--- src/rtl/axis_hdr_insert_fifo.sv ---
// AXI-Stream header inserter: prepends a queued 0..N byte header to each payload packet and repacks into full beats.
// Optional checker output err_out is built when AXIS_HDR_INS_CHK_EN is defined.
module axis_hdr_insert_fifo #(
    parameter int DATA_WD        = 32,
    parameter int DATA_BYTE_WD   = DATA_WD / 8,
    parameter int BYTE_CNT_WD    = $clog2(DATA_BYTE_WD),
    parameter int HDR_FIFO_DEPTH = 4
) (
    input  logic                     clk,
    input  logic                     rst_n,
    input  logic                     valid_in,
    input  logic [DATA_WD-1:0]       data_in,
    input  logic [DATA_BYTE_WD-1:0]  keep_in,
    input  logic                     las_in,
    output logic                     ready_in,
    output logic                     valid_out,
    output logic [DATA_WD-1:0]       data_out,
    output logic [DATA_BYTE_WD-1:0]  keep_out,
    output logic                     last_out,
    input  logic                     ready_out,
    input  logic                     valid_insert,
    input  logic [DATA_WD-1:0]       data_insert,
    input  logic [DATA_BYTE_WD-1:0]  keep_insert,
    input  logic [BYTE_CNT_WD:0]     byte_insert_cnt,
    output logic                     ready_insert
`ifdef AXIS_HDR_INS_CHK_EN
    ,
    output logic                     err_out
`endif
);

    localparam int PTR_WD = $clog2(HDR_FIFO_DEPTH);
    localparam logic [BYTE_CNT_WD:0]   NB  = (BYTE_CNT_WD + 1)'(DATA_BYTE_WD);
    localparam logic [BYTE_CNT_WD+1:0] NB2 = (BYTE_CNT_WD + 2)'(DATA_BYTE_WD);

    typedef enum logic [1:0] {S_IDLE, S_STREAM, S_FLUSH} state_t;

    function automatic logic [BYTE_CNT_WD:0] f_popcnt(input logic [DATA_BYTE_WD-1:0] k);
        logic [BYTE_CNT_WD:0] c;
        c = '0;
        for (int i = 0; i < DATA_BYTE_WD; i++)
            c = c + {{BYTE_CNT_WD{1'b0}}, k[i]};
        return c;
    endfunction

    function automatic logic [BYTE_CNT_WD:0] f_sat(input logic [BYTE_CNT_WD:0] c);
        return (c > NB) ? NB : c;
    endfunction

    // MSB-first contiguous keep with n bytes set
    function automatic logic [DATA_BYTE_WD-1:0] f_keep(input logic [BYTE_CNT_WD+1:0] n);
        logic [DATA_BYTE_WD-1:0] k;
        k = '0;
        for (int i = 0; i < DATA_BYTE_WD; i++)
            k[DATA_BYTE_WD-1-i] = (i < int'(n));
        return k;
    endfunction

    function automatic logic [DATA_WD-1:0] f_bytes(input logic [DATA_BYTE_WD-1:0] k);
        logic [DATA_WD-1:0] m;
        m = '0;
        for (int i = 0; i < DATA_BYTE_WD; i++)
            m[i*8 +: 8] = {8{k[i]}};
        return m;
    endfunction

    state_t                   r_state;
    logic [DATA_WD-1:0]       r_fifo_data [HDR_FIFO_DEPTH];
    logic [BYTE_CNT_WD:0]     r_fifo_h    [HDR_FIFO_DEPTH];
    logic [PTR_WD-1:0]        r_wr_ptr;
    logic [PTR_WD-1:0]        r_rd_ptr;
    logic [PTR_WD:0]          r_count;
    logic [BYTE_CNT_WD:0]     r_h;
    logic [DATA_WD-1:0]       r_res;
    logic [DATA_BYTE_WD-1:0]  r_fkeep;

    logic                     w_adv;
    logic                     w_full;
    logic                     w_empty;
    logic                     w_accept;
    logic                     w_push;
    logic                     w_pop;
    logic [BYTE_CNT_WD:0]     w_h;
    logic [DATA_WD-1:0]       w_pre;
    logic [DATA_WD-1:0]       w_merged;
    logic [DATA_WD-1:0]       w_tail;
    logic [BYTE_CNT_WD:0]     w_l;
    logic [BYTE_CNT_WD+1:0]   w_t;
    logic                     w_overflow;
    logic [DATA_BYTE_WD-1:0]  w_last_keep;
    logic [DATA_BYTE_WD-1:0]  w_flush_keep;

    assign w_adv   = !valid_out || ready_out;
    assign w_full  = (r_count == (PTR_WD + 1)'(HDR_FIFO_DEPTH));
    assign w_empty = (r_count == '0);

    always_comb begin
        ready_in = 1'b0;
        case (r_state)
            S_IDLE:   ready_in = w_adv && !w_empty;
            S_STREAM: ready_in = w_adv;
            default:  ready_in = 1'b0;
        endcase
    end

    assign w_accept = valid_in && ready_in;
    assign w_pop    = w_accept && (r_state == S_IDLE);
    // A pop in the same cycle frees a slot, so a full FIFO can still take a push
    assign ready_insert = !w_full || w_pop;
    assign w_push   = valid_insert && ready_insert;

    always_ff @(posedge clk or negedge rst_n) begin
        if (!rst_n) begin
            r_wr_ptr <= '0;
            r_rd_ptr <= '0;
            r_count  <= '0;
        end else begin
            if (w_push)
                r_wr_ptr <= r_wr_ptr + PTR_WD'(1);
            if (w_pop)
                r_rd_ptr <= r_rd_ptr + PTR_WD'(1);
            if (w_push && !w_pop)
                r_count <= r_count + (PTR_WD + 1)'(1);
            else if (!w_push && w_pop)
                r_count <= r_count - (PTR_WD + 1)'(1);
        end
    end

    always_ff @(posedge clk) begin
        if (w_push) begin
            r_fifo_data[r_wr_ptr] <= data_insert;
            r_fifo_h[r_wr_ptr]    <= f_sat(byte_insert_cnt);
        end
    end

    // Prefix is the header in IDLE and the previous beat's tail afterwards; both are right-aligned
    assign w_h      = (r_state == S_IDLE) ? r_fifo_h[r_rd_ptr]    : r_h;
    assign w_pre    = (r_state == S_IDLE) ? r_fifo_data[r_rd_ptr] : r_res;
    assign w_merged = DATA_WD'({w_pre, data_in} >> {w_h, 3'b000});
    assign w_tail   = data_in << {NB - w_h, 3'b000};

    assign w_l          = f_popcnt(keep_in);
    assign w_t          = {1'b0, w_h} + {1'b0, w_l};
    assign w_overflow   = (w_t > NB2);
    assign w_last_keep  = f_keep(w_t);
    assign w_flush_keep = f_keep(w_t - NB2);

    always_ff @(posedge clk or negedge rst_n) begin
        if (!rst_n) begin
            r_state   <= S_IDLE;
            valid_out <= 1'b0;
            data_out  <= '0;
            keep_out  <= '0;
            last_out  <= 1'b0;
            r_h       <= '0;
            r_res     <= '0;
            r_fkeep   <= '0;
        end else if (w_adv) begin
            valid_out <= 1'b0;
            case (r_state)
                S_IDLE, S_STREAM: begin
                    if (w_accept) begin
                        valid_out <= 1'b1;
                        r_h       <= w_h;
                        if (!las_in) begin
                            data_out <= w_merged;
                            keep_out <= '1;
                            last_out <= 1'b0;
                            r_res    <= data_in;
                            r_state  <= S_STREAM;
                        end else if (w_overflow) begin
                            data_out <= w_merged;
                            keep_out <= '1;
                            last_out <= 1'b0;
                            r_res    <= w_tail & f_bytes(w_flush_keep);
                            r_fkeep  <= w_flush_keep;
                            r_state  <= S_FLUSH;
                        end else begin
                            data_out <= w_merged & f_bytes(w_last_keep);
                            keep_out <= w_last_keep;
                            last_out <= 1'b1;
                            r_state  <= S_IDLE;
                        end
                    end
                end
                S_FLUSH: begin
                    valid_out <= 1'b1;
                    data_out  <= r_res;
                    keep_out  <= r_fkeep;
                    last_out  <= 1'b1;
                    r_state   <= S_IDLE;
                end
                default: r_state <= S_IDLE;
            endcase
        end
    end

`ifdef AXIS_HDR_INS_CHK_EN
    logic w_err;
    assign w_err = (w_push && (f_popcnt(keep_insert) != f_sat(byte_insert_cnt)))
                || (w_accept && !las_in && (keep_in != '1));

    always_ff @(posedge clk or negedge rst_n) begin
        if (!rst_n)
            err_out <= 1'b0;
        else
            err_out <= w_err;
    end
`else
    logic w_unused_keep_insert;
    assign w_unused_keep_insert = ^keep_insert;
`endif

endmodule

--- config.mk ---
export PLATFORM = ihp-sg13g2
export DESIGN_NAME = axis_hdr_insert_fifo
export DESIGN_NICKNAME = d
export VERILOG_FILES = /design/src/rtl/axis_hdr_insert_fifo.sv
export SDC_FILE = /design/constraint.sdc
export NUM_CORES = 1
export LEC_CHECK = 0
export ABC_AREA = 1
export BUFFER_PORTS_ARGS = -buffer_cell sg13g2_buf_4
export CAP_MARGIN = 30
export CORE_AREA = 22 22 252 255
export CTS_BUF_LIST = sg13g2_buf_16
export DETAILED_ROUTE_END_ITERATION = 12
export DIE_AREA = 0 0 274 277
export GPL_ROUTABILITY_DRIVEN = 0
export SLEW_MARGIN = 5
export SYNTH_ARGS = -nofsm -noshare
export SYNTH_HDL_FRONTEND = slang
export SYNTH_SLANG_ARGS = --single-unit
export TNS_END_PERCENT = 30
--- constraint.sdc ---
create_clock -name clk -period 1.8 [get_ports clk]
set_input_delay 0.27 -clock clk [delete_from_list [all_inputs] [get_ports clk]]
set_output_delay 0.27 -clock clk [all_outputs]
set_load 0.05 [all_outputs]
## Word level (Yosys, flattened, before mapping)

Memory sizes are Yosys's and may differ from the RTL's.
Index checks and enable logic that the tools add are counted.

| word-level totals | value |
|---|---|
| bits in registers | 86 |
| latch bits | 0 |
| memory bits (writable) | 140 |
| memory bits (read-only) | 0 |
| input port bits | 81 |
| output and inout bits | 40 |
| logic and storage cells | 93 |
| memories kept | 2 |

| cells by class | value |
|---|---|
| $add $sub $neg | 10 |
| $mul | 0 |
| div/mod/pow operators | 0 |
| magnitude comparators | 10 |
| eq/ne operators | 5 |
| shift operators | 2 |
| muxes and demuxes | 28 |
| bitwise operators | 2 |
| reduce and logical (&&, ||, !) cells | 23 |

Memories:

| memory | words | width | read ports | clocked after Yosys merged registers in | write ports | line | RTL |
|---|---|---|---|---|---|---|---|
| r_fifo_data | 4 | 32 | 1 | 0 | 1 | 68 | `logic [DATA_WD-1:0] r_fifo_data [HDR_FIFO_DEPTH];` |
| r_fifo_h | 4 | 3 | 1 | 0 | 1 | 69 | `logic [BYTE_CNT_WD:0] r_fifo_h [HDR_FIFO_DEPTH];` |

Operators by type and width:

| kind | count |
|---|---|
| 32-bit 2-to-1 mux | 6 |
| 32-bit AND | 2 |
| 32-bit one-hot mux with 2 select lines | 1 |
| 64-bit by 6-bit right shift with 32-bit output | 1 |
| 32-bit by 6-bit left shift with 32-bit output | 1 |
| 1-bit by 4-bit < comparator with 1-bit output, first input constant | 4 |
| 2-bit by 4-bit < comparator with 1-bit output, first input constant | 4 |
| 3-bit 2-to-1 mux | 4 |
| 4-bit 2-to-1 mux | 3 |
| 2-bit 2-to-1 mux | 4 |
| 4-bit one-hot mux with 2 select lines | 1 |
| 1-bit logical AND | 6 |
| 1-bit 2-to-1 mux | 6 |
| 1-bit one-hot mux with 2 select lines | 3 |
| 3-bit AND reduction | 2 |
| 1-bit logical NOT | 5 |
| 5-bit AND reduction | 1 |
| 2-bit by 1-bit adder with 2-bit output, second input constant | 2 |
| 3-bit by 3-bit adder with 4-bit output | 1 |
| 4-bit by 3-bit greater-than comparator with 1-bit output, second input constant | 1 |
| 4-bit AND reduction | 1 |
| 2-bit nonzero test | 2 |
| 4-bit by 3-bit subtractor with 4-bit output, second input constant | 1 |
| 2-bit by 1-bit adder with 3-bit output | 1 |
| 16 further kinds | 17 |

## Depth between registers and ports, before layout

Gate-level depths: netlist of run 1.

| depth | value |
|---|---|
| depth after elaboration | 12 |
| gate-level depth with buffers | 22 |

## Worst setup path before layout of run 1

OpenSTA, ideal clock, no wires.

| path | value |
|---|---|
| kind | register -> register |
| start point | reg valid_out |
| end point | mem r_fifo_data[2][21] |
| arrival time | 1.929 ns |
| path slack | -0.257 ns |
| stages on the path, launching flop included | 14 |
| period minus slack after synthesis | 2.057 ns |
| cell sequence | dfrbpq_1 -> nand2b_1 -> nand3_1 -> inv_1 -> nand2_1 -> nor2_1 -> inv_1 -> nand3_1 -> nand2_1 -> nor3_1 -> buf_2 -> buf_4 -> buf_2 -> o21ai_1 |

| on the way | value |
|---|---|
| cells in the longest elaborated chain, start to end | 10 |

Ends and longest elaborated chain:

| item | line | RTL |
|---|---|---|
| start: declaration | 16 | `output logic valid_out,` |
| start signal: assignment | 151 | `valid_out <= 1'b0;` |
| start signal: assignment | 159 | `valid_out <= 1'b0;` |
| start signal: assignment | 163 | `valid_out <= 1'b1;` |
| 1-bit logical NOT (*) | 93 | `assign w_adv = !valid_out \|\| ready_out;` |
| 1-bit logical OR (*) | 93 |  |
| 1-bit logical AND | 100 | `S_IDLE: ready_in = w_adv && !w_empty;` |
| 1-bit one-hot mux with 2 select lines (*) | 99 | `case (r_state)` |
| net ready_in | 15 | `output logic ready_in,` |
| 1-bit logical AND (*) | 106 | `assign w_accept = valid_in && ready_in;` |
| 1-bit logical AND (*) | 107 | `assign w_pop = w_accept && (r_state == S_IDLE);` |
| 1-bit logical OR (*) | 109 | `assign ready_insert = !w_full \|\| w_pop;` |
| net ready_insert | 25 | `output logic ready_insert` |
| 1-bit logical AND (*) | 110 | `assign w_push = valid_insert && ready_insert;` |
| 1-bit 2-to-1 mux (*) | 130 | `if (w_push) begin` |
| 1-bit 2-to-1 mux (not written as such) (*) | 131 | `r_fifo_data[r_wr_ptr] <= data_insert;` |
| end: declaration | 68 |  |

The timed path passes the listed nets; every way through them passes the cells marked *.

## Worst setup path in the final report of run 1

| path | value |
|---|---|
| start point | reg r_rd_ptr[0] |
| end point | reg data_out[1] |

| on the way | value |
|---|---|
| cells in the longest elaborated chain, start to end | 9 |
| elaborated cells between the ends (all ways) | 13 |

Ends and longest elaborated chain:

| item | line | RTL |
|---|---|---|
| start: declaration | 71 | `logic [PTR_WD-1:0] r_rd_ptr;` |
| start signal: assignment | 121 | `r_rd_ptr <= r_rd_ptr + PTR_WD'(1);` |
| memory read 4 x 3 bit | n/a |  |
| 3-bit 2-to-1 mux | 137 | `assign w_h = (r_state == S_IDLE) ? r_fifo_h[r_rd_ptr] : r_h;` |
| 3-bit by 3-bit adder with 4-bit output | 143 | `assign w_t = {1'b0, w_h} + {1'b0, w_l};` |
| 2-bit by 4-bit < comparator with 1-bit output | 55 | `k[DATA_BYTE_WD-1-i] = (i < int'(n));` |
| 32-bit AND | 179 | `data_out <= w_merged & f_bytes(w_last_keep);` |
| 32-bit 2-to-1 mux | 171 | `end else if (w_overflow) begin` |
| 32-bit 2-to-1 mux (*) | 165 | `if (!las_in) begin` |
| 32-bit 2-to-1 mux (*) | 162 | `if (w_accept) begin` |
| 32-bit one-hot mux with 2 select lines (*) | 160 | `case (r_state)` |
| end signal: assignment | 166 | `data_out <= w_merged;` |
| end signal: assignment | 172 | `data_out <= w_merged;` |
| end signal: assignment | 179 |  |
| end: declaration | 17 | `output logic [DATA_WD-1:0] data_out,` |

Every way passes the cells marked *; elsewhere a longest branch is shown, timed or not. The select of a mux whose other input is x is not followed.
A chain may end at the register's enable or synchronous reset.

==> results of run 1 <==
[flip-flops by register name, indices dropped and copies added (netlist names)]
name and count:
last_out 1, r_h 3, r_fifo_h 12, r_count 3, data_out 32, r_res 32
keep_out 4, r_rd_ptr 2, r_fifo_data 128, r_wr_ptr 2, valid_out 1, r_state 2
r_fkeep 4
[cell usage after synthesis (all sizes together), types with 13 or more instances]
cell	instances	share of area, %
a21oi	204	7.9
a22oi	48	2.2
buf	119	4.6
dfrbpq	226	47
inv	179	4.3
mux2	23	1.8
nand2	315	10
nand2b	17	0.65
nand3	72	2.8
nand3b	13	0.70
nor2	157	4.9
nor2b	33	1.3
o21ai	274	11
[worst max-delay path, delay by kind of cell, from the launching register on]
family / cells / cell delay, ns
AO/OA/AOI/OAI: 6 / 0.66
buffers and inverters: 7 / 0.60
flip-flops: 1 / 0.24
AND/OR/NAND/NOR: 4 / 0.26
[per-stage QoR]
stage / setup WS, ns / instance area [um^2] / TNS [ns] / hold slack [ns] / utilization (%)
2_1_floorplan: 0.0186 / 24700 / 0 / 0.266 / -
3_5_place_dp: -0.103 / 28300 / -3.99 / 0.282 / 53.4
5_1_grt: -0.226 / 30600 / -12.42 / 0.153 / 57.7
4_1_cts: -0.00156 / 30300 / -0.00193 / 0.148 / 57.2
3_3_place_gp: -0.0796 / 28300 / -2.32 / 0.279 / 53.4
6_report: -0.0918 / 30600 / -1.47 / 0.181 / 57.7
[kinds of logic (layout without fill, tap and decap cells)]
group,after synthesis,in the layout
buffers and inverters,298,673
DFF,226,226
other,1,140
xor gates and xnor gates,10,10
AOI/OAI and AO/OA,530,530
muxes,23,23
and+or+nand+nor,615,615
[layer usage]
layer / global-route usage, % / up-vias
Metal3: 16.3 / 390
Metal5: 0 / -
Metal1: - / 6688
Metal4: 0.565 / 2
Metal2: 23.8 / 6000
[cells in the final DEF (no fill, tap or decap), types with 30 or more instances in the layout]
| cell type | Yosys | layout |
|---|---|---|
| o21ai_1 | 274 | 274 |
| nand2_1 | 278 | 263 |
| dfrbpq_1 | 226 | 222 |
| buf_1 | 82 | 217 |
| a21oi_1 | 202 | 198 |
| inv_1 | 174 | 170 |
| nor2_1 | 155 | 152 |
| buf_4 | 5 | 140 |
| tiehi | 1 | 140 |
| nand3_1 | 72 | 72 |
| buf_2 | 23 | 61 |
| nand2_2 | 37 | 52 |
| a22oi_1 | 48 | 48 |
| buf_16 | 0 | 46 |
| nor2b_1 | 32 | 30 |
| buf_8 | 9 | 30 |
[what timing repair did]
item	CTS	global route
setup endpoints to repair	74	179
setup buffers	2	12
pin swaps	1	24
gates resized for setup	11	41
[how the worst max path moves through the flow]
stage,to,cells after the start
2_1_floorplan,r_fifo_data[2][21],13
3_3_place_gp,data_out[30],15
3_5_place_dp,data_out[1],13
4_1_cts,data_out[24],11
5_1_grt,r_res[11],20
6_report,data_out[1],17
[final cells by class]
class	instances	share of cell area, %
sequential	226	36.2
multi-input combinational	1178	34.4
timing repair buffer	452	16.5
clock buffer	42	6.23
inverter	179	3.36
tie	140	3.32
==> key figures, run 1 <==
Finish
  – Post-Layout Cell Count: 2,217
  – NumNets Final: 2,296
  – Share of layout cells above drive strength 1: 16.2%
  – Fill cells: 2,905
  – Register area: 11,100 um^2
  – ANT cells: 0
  – P&R area growth vs syn: 29.7%
  – Multi-input logic area: 10,500 um^2

Routing
  – DRC: 0
  – Drt wl/cell: 26.3 um
  – Antenna viol nets, final: 0
  – First-pass iteration count of the detailed router: 5
  – Metal4 WL: 3120 um
  – DRT Wirelength: 58,300 um
  – Via density: 5.90
  – Drt initial violations: 802
  – Via count: 13.1k
  – Detail Route Metal3 WL: 26,900 um
  – Metal2 Wirelength: 28,300 um

Critical path
  – Worst reg-to-reg path cell count: 17
  – Crit-path slowest cell: dfrbpq_2
  – CP arrival: 2.01 ns
  – CP max FO: 8
  – CP cell instances: inv_8, buf_8, nand2_1, nand3_1, nand3_1, buf_4, buf_1, nand2_2, buf_8, buf_8, buf_2, a21oi_1, a21oi_1, o21ai_1, o21ai_1, o21ai_1, a22oi_1
  – Reg2reg setup slack: -0.09 ns
  – Kind of critical path: flop to flop
  – Required @ worst endpoint: 1.92 ns
  – Worst setup path start: r_rd_ptr[0]
  – Worst R2R Start: r_rd_ptr[0]
  – Worst reg2reg endpoint: data_out[1]
  – Critical Path Max Stage Delay: 0.24 ns
  – Crit. End Element: flop
  – Crit start category: flop

Logic synthesis
  – Synth cell types: 30
  – Syn. warnings: 1
  – Compound-Gate Fraction of Synth Area: 20.8%
  – Multiplexer share of the synthesized area: 1.77%
  – XOR/XNOR share of the synthesized area: 0.615%
  – Flops & latches, synth: 226
  – Simple-Gate Fraction of Synth Area: 20.9%
  – Mapped cell area: 23,600 um^2
  – Avg Synthesized Cell Area: 13.9 um^2
  – Most used DFF post-synth: dfrbpq_1
  – Sequential element share of the synthesized area: 46.9%
  – Largest family of logic cells by synthesized area: simple AND/OR/NAND/NOR gates
  – Mapped Cells: 1,703

Min path
  – Worst Hold End: r_fifo_data[2][30]
  – Worst min path class: input pin to flop
  – Worst min-delay path startpoint: data_insert[30]
  – Worst hold stages: 3

Floorplanning
  – Initial core utilization: 44.5%
  – Die Span Y: 277 um
  – Die area: 75,900 um^2
  – I/O pin cnt: 121
  – Core Footprint: 53,000 um^2
  – Placement row count: 61
  – Tap Cells: 0
  – Die X: 274 um

Outcome
  – Status: complete, but fails checks
  – Violated checks: setup timing

STA
  – Final worst path period share: 105%
  – Pins over their fanout limit: 0
  – Max-slew violations: 0
  – Slew headroom: 87.9%
  – Final min period: 1.89 ns
  – Unrepaired setup endpoints after global routing: true
  – Layout Skew: 0.00799 ns
  – Final hold violation count: 0
  – Maximum clock frequency: 0.529 GHz
  – Worst Tran Pin Value: 0.304 ns
  – Final setup vio count: 50
  – Post-route setup slack: -0.0918 ns

GRT
  – Initial antenna violation count: 0
  – Largest net degree at the start of global routing: 9
  – Vias in the first global route: 13.0k
  – Remaining global-route overflow: 0
  – First-pass GRT wire length: 88,400 um
  – GRT Util Overall: 9.95%

Clock network
  – CTS tree: done
  – CTS hold repair buffers: 0
  – Root buf cell: buf_16
  – Worst-Skew Late Latency: 0.26 ns
  – Reg clk slew, reported paths: 0.02 ns
  – Clk sinks: 226
  – Max Buffers Root-to-Sink: 3
  – CTS Buf Count: 38
  – H-tree depth: 3

Place
  – HPWL after DPL: 47,800 um
  – Port buffer count: 116
  – Placed Cells: 2,163

Flow run
  – Max cap viols: 0
Power of run 1 is left out: the tool's default activity adds up to more than one toggle a clock period on the data nets, which glitch-free logic cannot reach.
==> run 2, diff against run 1 <==
--- a/config.mk
+++ b/config.mk
@@ -8,13 +8,13 @@
 export ABC_AREA = 1
 export BUFFER_PORTS_ARGS = -buffer_cell sg13g2_buf_4
 export CAP_MARGIN = 30
-export CORE_AREA = 22 22 252 255
+export CORE_AREA = 22 22 337 340
 export CTS_BUF_LIST = sg13g2_buf_16
 export DETAILED_ROUTE_END_ITERATION = 12
-export DIE_AREA = 0 0 274 277
+export DIE_AREA = 0 0 359 362
 export GPL_ROUTABILITY_DRIVEN = 0
 export SLEW_MARGIN = 5
 export SYNTH_ARGS = -nofsm -noshare
 export SYNTH_HDL_FRONTEND = slang
 export SYNTH_SLANG_ARGS = --single-unit
-export TNS_END_PERCENT = 30
+export TNS_END_PERCENT = 1
==> run 2 against run 1 <==
The run still ends with setup timing unresolved. First-iteration DRC count shrank 23%. Global-route usage shrank 3.6 points. Utilization shrank 27 points. Final area grew 0.50%. Cell count grew 0.63%. Die area grew 71%. Sequential share of layout area shrank 0.17 points. Critical path type unchanged.
==> key figures, run 2 (synthesized netlist as in run 1, its figures left out) <==
Outcome
  – Status: complete, but fails checks
  – Violated checks: setup timing

Place
  – HPWL after DPL: 52,900 um (+10%)
  – Placed Instance Area: 28,300 um^2 (-0.22%)
  – Port buffer count: 116 (unchanged)
  – Dpl ws: -0.136 ns (-0.0337 ns)

Floorplanning
  – Die area: 130,000 um^2 (+71%)
  – Placement row count: 83 (+36%)
  – I/O pin cnt: 121 (unchanged)
  – Die Span Y: 362 um (+31%)
  – Die X: 359 um (+31%)
  – Core Footprint: 98,800 um^2 (+86%)
  – Initial core utilization: 23.9% (-21 points)
  – Tap Cells: 0 (unchanged)

Routing
  – Via density: 5.64 (-4.5%)
  – Antenna viol nets, final: 0 (unchanged)
  – Drt initial violations: 617 (-23%)
  – DRT Wirelength: 63,800 um (+9.3%)
  – DRC: 0 (unchanged)
  – Via count: 12.6k (-3.9%)
  – Drt wl/cell: 28.6 um (+8.6%)
  – First-pass iteration count of the detailed router: 5 (unchanged)

Clock network
  – Worst-Skew Late Latency: 0.27 ns (about the same)
  – Reg clk slew, reported paths: 0.02 ns (about the same)
  – H-tree depth: 3 (unchanged)
  – Max Buffers Root-to-Sink: 3 (unchanged)
  – CTS tree: done
  – Root buf cell: buf_16
  – Clk sinks: 226 (unchanged)
  – CTS hold repair buffers: 0 (unchanged)
  – CTS Buf Count: 38 (unchanged)

Min path
  – Worst Hold End: r_fifo_data[2][13]
  – Worst hold stages: 3 (unchanged)
  – Worst min path class: input pin to flop
  – Worst min-delay path startpoint: data_insert[13]

Finish
  – Share of layout cells above drive strength 1: 17.7% (+1.5 points)
  – ANT cells: 0 (unchanged)
  – NumNets Final: 2,310 (+0.61%)
  – Most frequent cells in the layout: 274 x o21ai_1, 270 x nand2_1, 221 x dfrbpq_1
  – Final core utilization: 31.1% (-27 points)
  – P&R area growth vs syn: 30.3%
  – Top flop regs: r_fifo_data x128, data_out x32, r_res x32
  – Reg with most FFs: r_fifo_data
  – Commonest non-fill, non-tap cell in the layout: o21ai_1
  – Max reg flops: 128 (unchanged)
  – Design area: 30,700 um^2 (+0.50%)

Critical path
  – Required @ worst endpoint: 1.94 ns (+0.02 ns)
  – Worst R2R Start: r_rd_ptr[0]
  – Worst reg-to-reg path cell count: 20 (+3)
  – Worst setup path start: r_rd_ptr[0]
  – Kind of critical path: flop to flop
  – CP arrival: 1.99 ns (-0.02 ns)
  – Worst reg2reg endpoint: r_res[16]
  – Crit. End Element: flop
  – CP max FO: 5 (-3)
  – Crit start category: flop
  – Reg2reg setup slack: -0.05 ns (+0.04 ns)

STA
  – Final setup vio count: 32 (-36%)
  – Worst Tran Pin Value: 0.250 ns (-0.0536 ns)
  – Final min period: 1.85 ns (-0.0448 ns)
  – Maximum clock frequency: 0.541 GHz (+2.4%)
  – Pins over their fanout limit: 0 (unchanged)
  – Max-slew violations: 0 (unchanged)
  – Unrepaired setup endpoints after global routing: true
  – Slew headroom: 90.0% (+2.1 points)
  – Final hold violation count: 0 (unchanged)
  – Setup TNS: -1.05 ns (+0.425 ns)
  – Post-route setup slack: -0.0470 ns (+0.0448 ns)
  – Final worst path period share: 103% (-2.5 points)
  – Layout Skew: 0.0101 ns (+0.00214 ns)

GRT
  – Vias in the first global route: 12.9k (-0.29%)
  – Largest net degree at the start of global routing: 9 (unchanged)
  – Remaining global-route overflow: 0 (unchanged)
  – First-pass GRT wire length: 93,500 um (+5.8%)
  – GRT Util Overall: 6.31% (-3.6 points)
  – Initial antenna violation count: 0 (unchanged)

Flow run
  – Max cap viols: 0 (unchanged)
==> run 2: per-layer routing <==
layer / wire length (um) / vias to the layer above / global-route usage [%]
Metal1: - / 6703 / -
Metal2: 28500 / 5615 / 13.0
Metal3: 33700 / 251 / 12.2
Metal4: 1510 / 5 / 0.0645
Metal5: 50 / - / 0
==> run 2: how the worst max path moves through the flow <==
| stage | end | cells after the start |
|---|---|---|
| 2_1_floorplan | r_fifo_data[2][21] | 13 |
| 3_3_place_gp | data_out[17] | 11 |
| 3_5_place_dp | data_out[3] | 18 |
| 4_1_cts | data_out[28] | 16 |
| 5_1_grt | r_res[22] | 20 |
| 6_report | r_res[16] | 20 |
==> run 2: critical path, cell delays in order, from the launching register on <==
cell,delay (ns)
dfrbpq_2,0.23
inv_8,0.04
buf_2,0.07
nand2_1,0.03
nand3_1,0.06
nand3_1,0.06
buf_4,0.10
nand3_1,0.11
a21oi_2,0.13
nor2b_2,0.06
nor2b_1,0.09
nor2b_2,0.06
nor2_2,0.06
nand3_1,0.11
nand2_2,0.06
nand2_2,0.10
nand2_2,0.09
buf_8,0.10
buf_8,0.08
nand2_2,0.04
nand2_1,0.04
==> run 2: final cells by class <==
cell class              count  area, um^2
clock buffers              42        1910
flip-flops and latches    226       11100
repair buffers            466        5150
tie cells                 140        1020
inverters                 179        1030
multi-input cells        1178       10600
fillers                  6679       68000
==> run 2: metrics by stage <==
step | hold WS (ns) | cells
4_1_cts | 0.126 | 2219
6_report | 0.175 | 2231
3_5_place_dp | 0.283 | 2175
2_1_floorplan | 0.266 | 1842
5_1_grt | 0.130 | 2231
3_3_place_gp | 0.278 | 2174
==> run 2: repair_timing <==
item	CTS	global route
pin swaps	3	13
setup buffers	2	13
gates resized for setup	15	94
setup endpoints to repair	83	194
Power of run 2 is left out for the same reason.
==> run 3, diff against run 2 <==
--- a/config.mk
+++ b/config.mk
@@ -13,6 +13,7 @@
 export DETAILED_ROUTE_END_ITERATION = 12
 export DIE_AREA = 0 0 359 362
 export GPL_ROUTABILITY_DRIVEN = 0
+export RECOVER_POWER = 50
 export SLEW_MARGIN = 5
 export SYNTH_ARGS = -nofsm -noshare
 export SYNTH_HDL_FRONTEND = slang
==> run 3 against run 2 <==
The flow still finishes with violations (setup timing). Utilization shrank 0.31 points. Critical path depth is the same. Cell count is the same. Highest routed layer unchanged.
==> key figures, run 3 (synthesized netlist as in run 1, its figures left out) <==
GRT
  – GRT Util Overall: 6.31% (unchanged)
  – Remaining global-route overflow: 0 (unchanged)
  – Largest net degree at the start of global routing: 9 (unchanged)
  – First-pass GRT wire length: 93,500 um (unchanged)
  – Initial antenna violation count: 0 (unchanged)
  – Vias in the first global route: 12.9k (unchanged)

Place
  – Dpl ws: -0.136 ns (unchanged)
  – HPWL after DPL: 52,900 um (unchanged)
  – Port buffer count: 116 (unchanged)

Finish
  – Top flop regs: r_fifo_data x128, data_out x32, r_res x32
  – NumNets Final: 2,310 (unchanged)
  – Share of layout cells above drive strength 1: 15.7% (-1.9 points)
  – ANT cells: 0 (unchanged)
  – Reg with most FFs: r_fifo_data
  – Commonest non-fill, non-tap cell in the layout: o21ai_1
  – P&R area growth vs syn: 29.0%
  – Final core utilization: 30.8% (-0.31 points)
  – Max reg flops: 128 (unchanged)
  – Most frequent cells in the layout: 274 x o21ai_1, 271 x nand2_1, 247 x buf_1

Floorplanning
  – Die Span Y: 362 um (unchanged)
  – Initial core utilization: 23.9% (unchanged)
  – I/O pin cnt: 121 (unchanged)
  – Tap Cells: 0 (unchanged)
  – Placement row count: 83 (unchanged)
  – Die X: 359 um (unchanged)
  – Die area: 130,000 um^2 (unchanged)
  – Core Footprint: 98,800 um^2 (unchanged)

Min path
  – Worst min path class: input pin to flop
  – Worst min-delay path startpoint: data_insert[23]

Critical path
  – Worst setup path start: r_rd_ptr[0]
  – Crit start category: flop
  – Kind of critical path: flop to flop
  – Reg2reg setup slack: -0.04 ns (about the same)
  – CP max FO: 5 (unchanged)
  – Required @ worst endpoint: 1.94 ns (about the same)
  – Worst reg2reg endpoint: r_res[16]
  – Crit. End Element: flop
  – CP arrival: 1.98 ns (about the same)
  – Worst R2R Start: r_rd_ptr[0]
  – Worst reg-to-reg path cell count: 20 (unchanged)
  – CP endpoint: r_res[16]

STA
  – Final min period: 1.84 ns (-0.00551 ns)
  – Layout Skew: 0.00852 ns (-0.00161 ns)
  – Hold slack: 0.175 ns (+0.000183 ns)
  – Final hold violation count: 0 (unchanged)
  – Pins over their fanout limit: 0 (unchanged)
  – Final setup vio count: 32 (unchanged)
  – Final worst path period share: 102% (-0.31 points)
  – Worst Tran Pin Value: 0.254 ns (+0.00351 ns)
  – Unrepaired setup endpoints after global routing: true
  – Max-slew violations: 0 (unchanged)
  – Maximum clock frequency: 0.543 GHz (+0.30%)
  – Post-route setup slack: -0.0415 ns (+0.00551 ns)
  – Slew headroom: 89.9% (-0.14 points)

Clock network
  – CTS Buf Count: 38 (unchanged)
  – Max Buffers Root-to-Sink: 3 (unchanged)
  – CTS tree: done
  – Worst-Skew Late Latency: 0.26 ns (about the same)
  – Reg clk slew, reported paths: 0.03 ns (about the same)
  – H-tree depth: 3 (unchanged)
  – Clk sinks: 226 (unchanged)
  – Root buf cell: buf_16

Routing
  – Via density: 5.66 (+0.37%)
  – Drt wl/cell: 28.6 um (about the same)
  – Drt initial violations: 601 (-2.6%)
  – Via count: 12.6k (+0.37%)
  – DRT Wirelength: 63,700 um (about the same)
  – DRC: 0 (unchanged)
  – First-pass iteration count of the detailed router: 5 (unchanged)
  – Antenna viol nets, final: 0 (unchanged)

Outcome
  – Violated checks: setup timing
  – Status: complete, but fails checks

Flow run
  – Max cap viols: 0 (unchanged)
[run 3: layer usage]
layer	track usage, %	routed length [um]	up-vias
Metal3	12.2	33700	240
Metal2	13.0	28400	5660
Metal4	0.0645	1520	14
Metal5	0	89	-
Metal1	-	-	6706
[run 3: metrics by stage]
step	std cells	setup TNS [ns]	cell area, um^2
6_report	2231	-0.926	30400
4_1_cts	2219	-0.0835	30300
2_1_floorplan	1842	0	24700
3_5_place_dp	2175	-6.46	28300
5_1_grt	2231	-12.93	30400
3_3_place_gp	2174	-3.58	28300
[run 3: what timing repair did]
action,4_1_cts,5_1_grt
pin swaps,3,13
setup endpoints to repair,83,194
gates resized for setup,15,94
setup buffers,2,13
hold buffers,0,0
[run 3: layout make-up]
cell class,count,area (um^2)
Tie cell,140,1020
Inverter,179,1030
Multi-Input combinational cell,1178,10600
Fill cell,6705,68300
Timing Repair Buffer,466,4850
Clock buffer,42,1910
Sequential cell,226,11100
[run 3: critical path: stages (launching register included)]
cell	delay [ns]
dfrbpq_2	0.23
inv_8	0.04
buf_2	0.07
nand2_1	0.03
nand3_1	0.06
nand3_1	0.06
buf_4	0.10
nand3_1	0.11
a21oi_2	0.13
nor2b_2	0.06
nor2b_1	0.09
nor2b_2	0.06
nor2_2	0.06
nand3_1	0.11
nand2_2	0.06
nand2_2	0.10
nand2_2	0.09
buf_8	0.10
buf_8	0.08
nand2_2	0.04
nand2_1	0.04
[run 3: how the worst min path moves through the flow]
stage                               endpoint  cells after the start  slack (ns)
after global routing      r_fifo_data[2][12]                      3        0.13
after global placement    r_fifo_data[1][29]                      2        0.28
after CTS                  r_fifo_data[2][8]                      3        0.13
final                     r_fifo_data[2][23]                      3        0.18
after floorplan                   r_fkeep[3]                      2        0.27
after detailed placement              r_h[0]                      2        0.28
Power of run 3 is left out for the same reason.
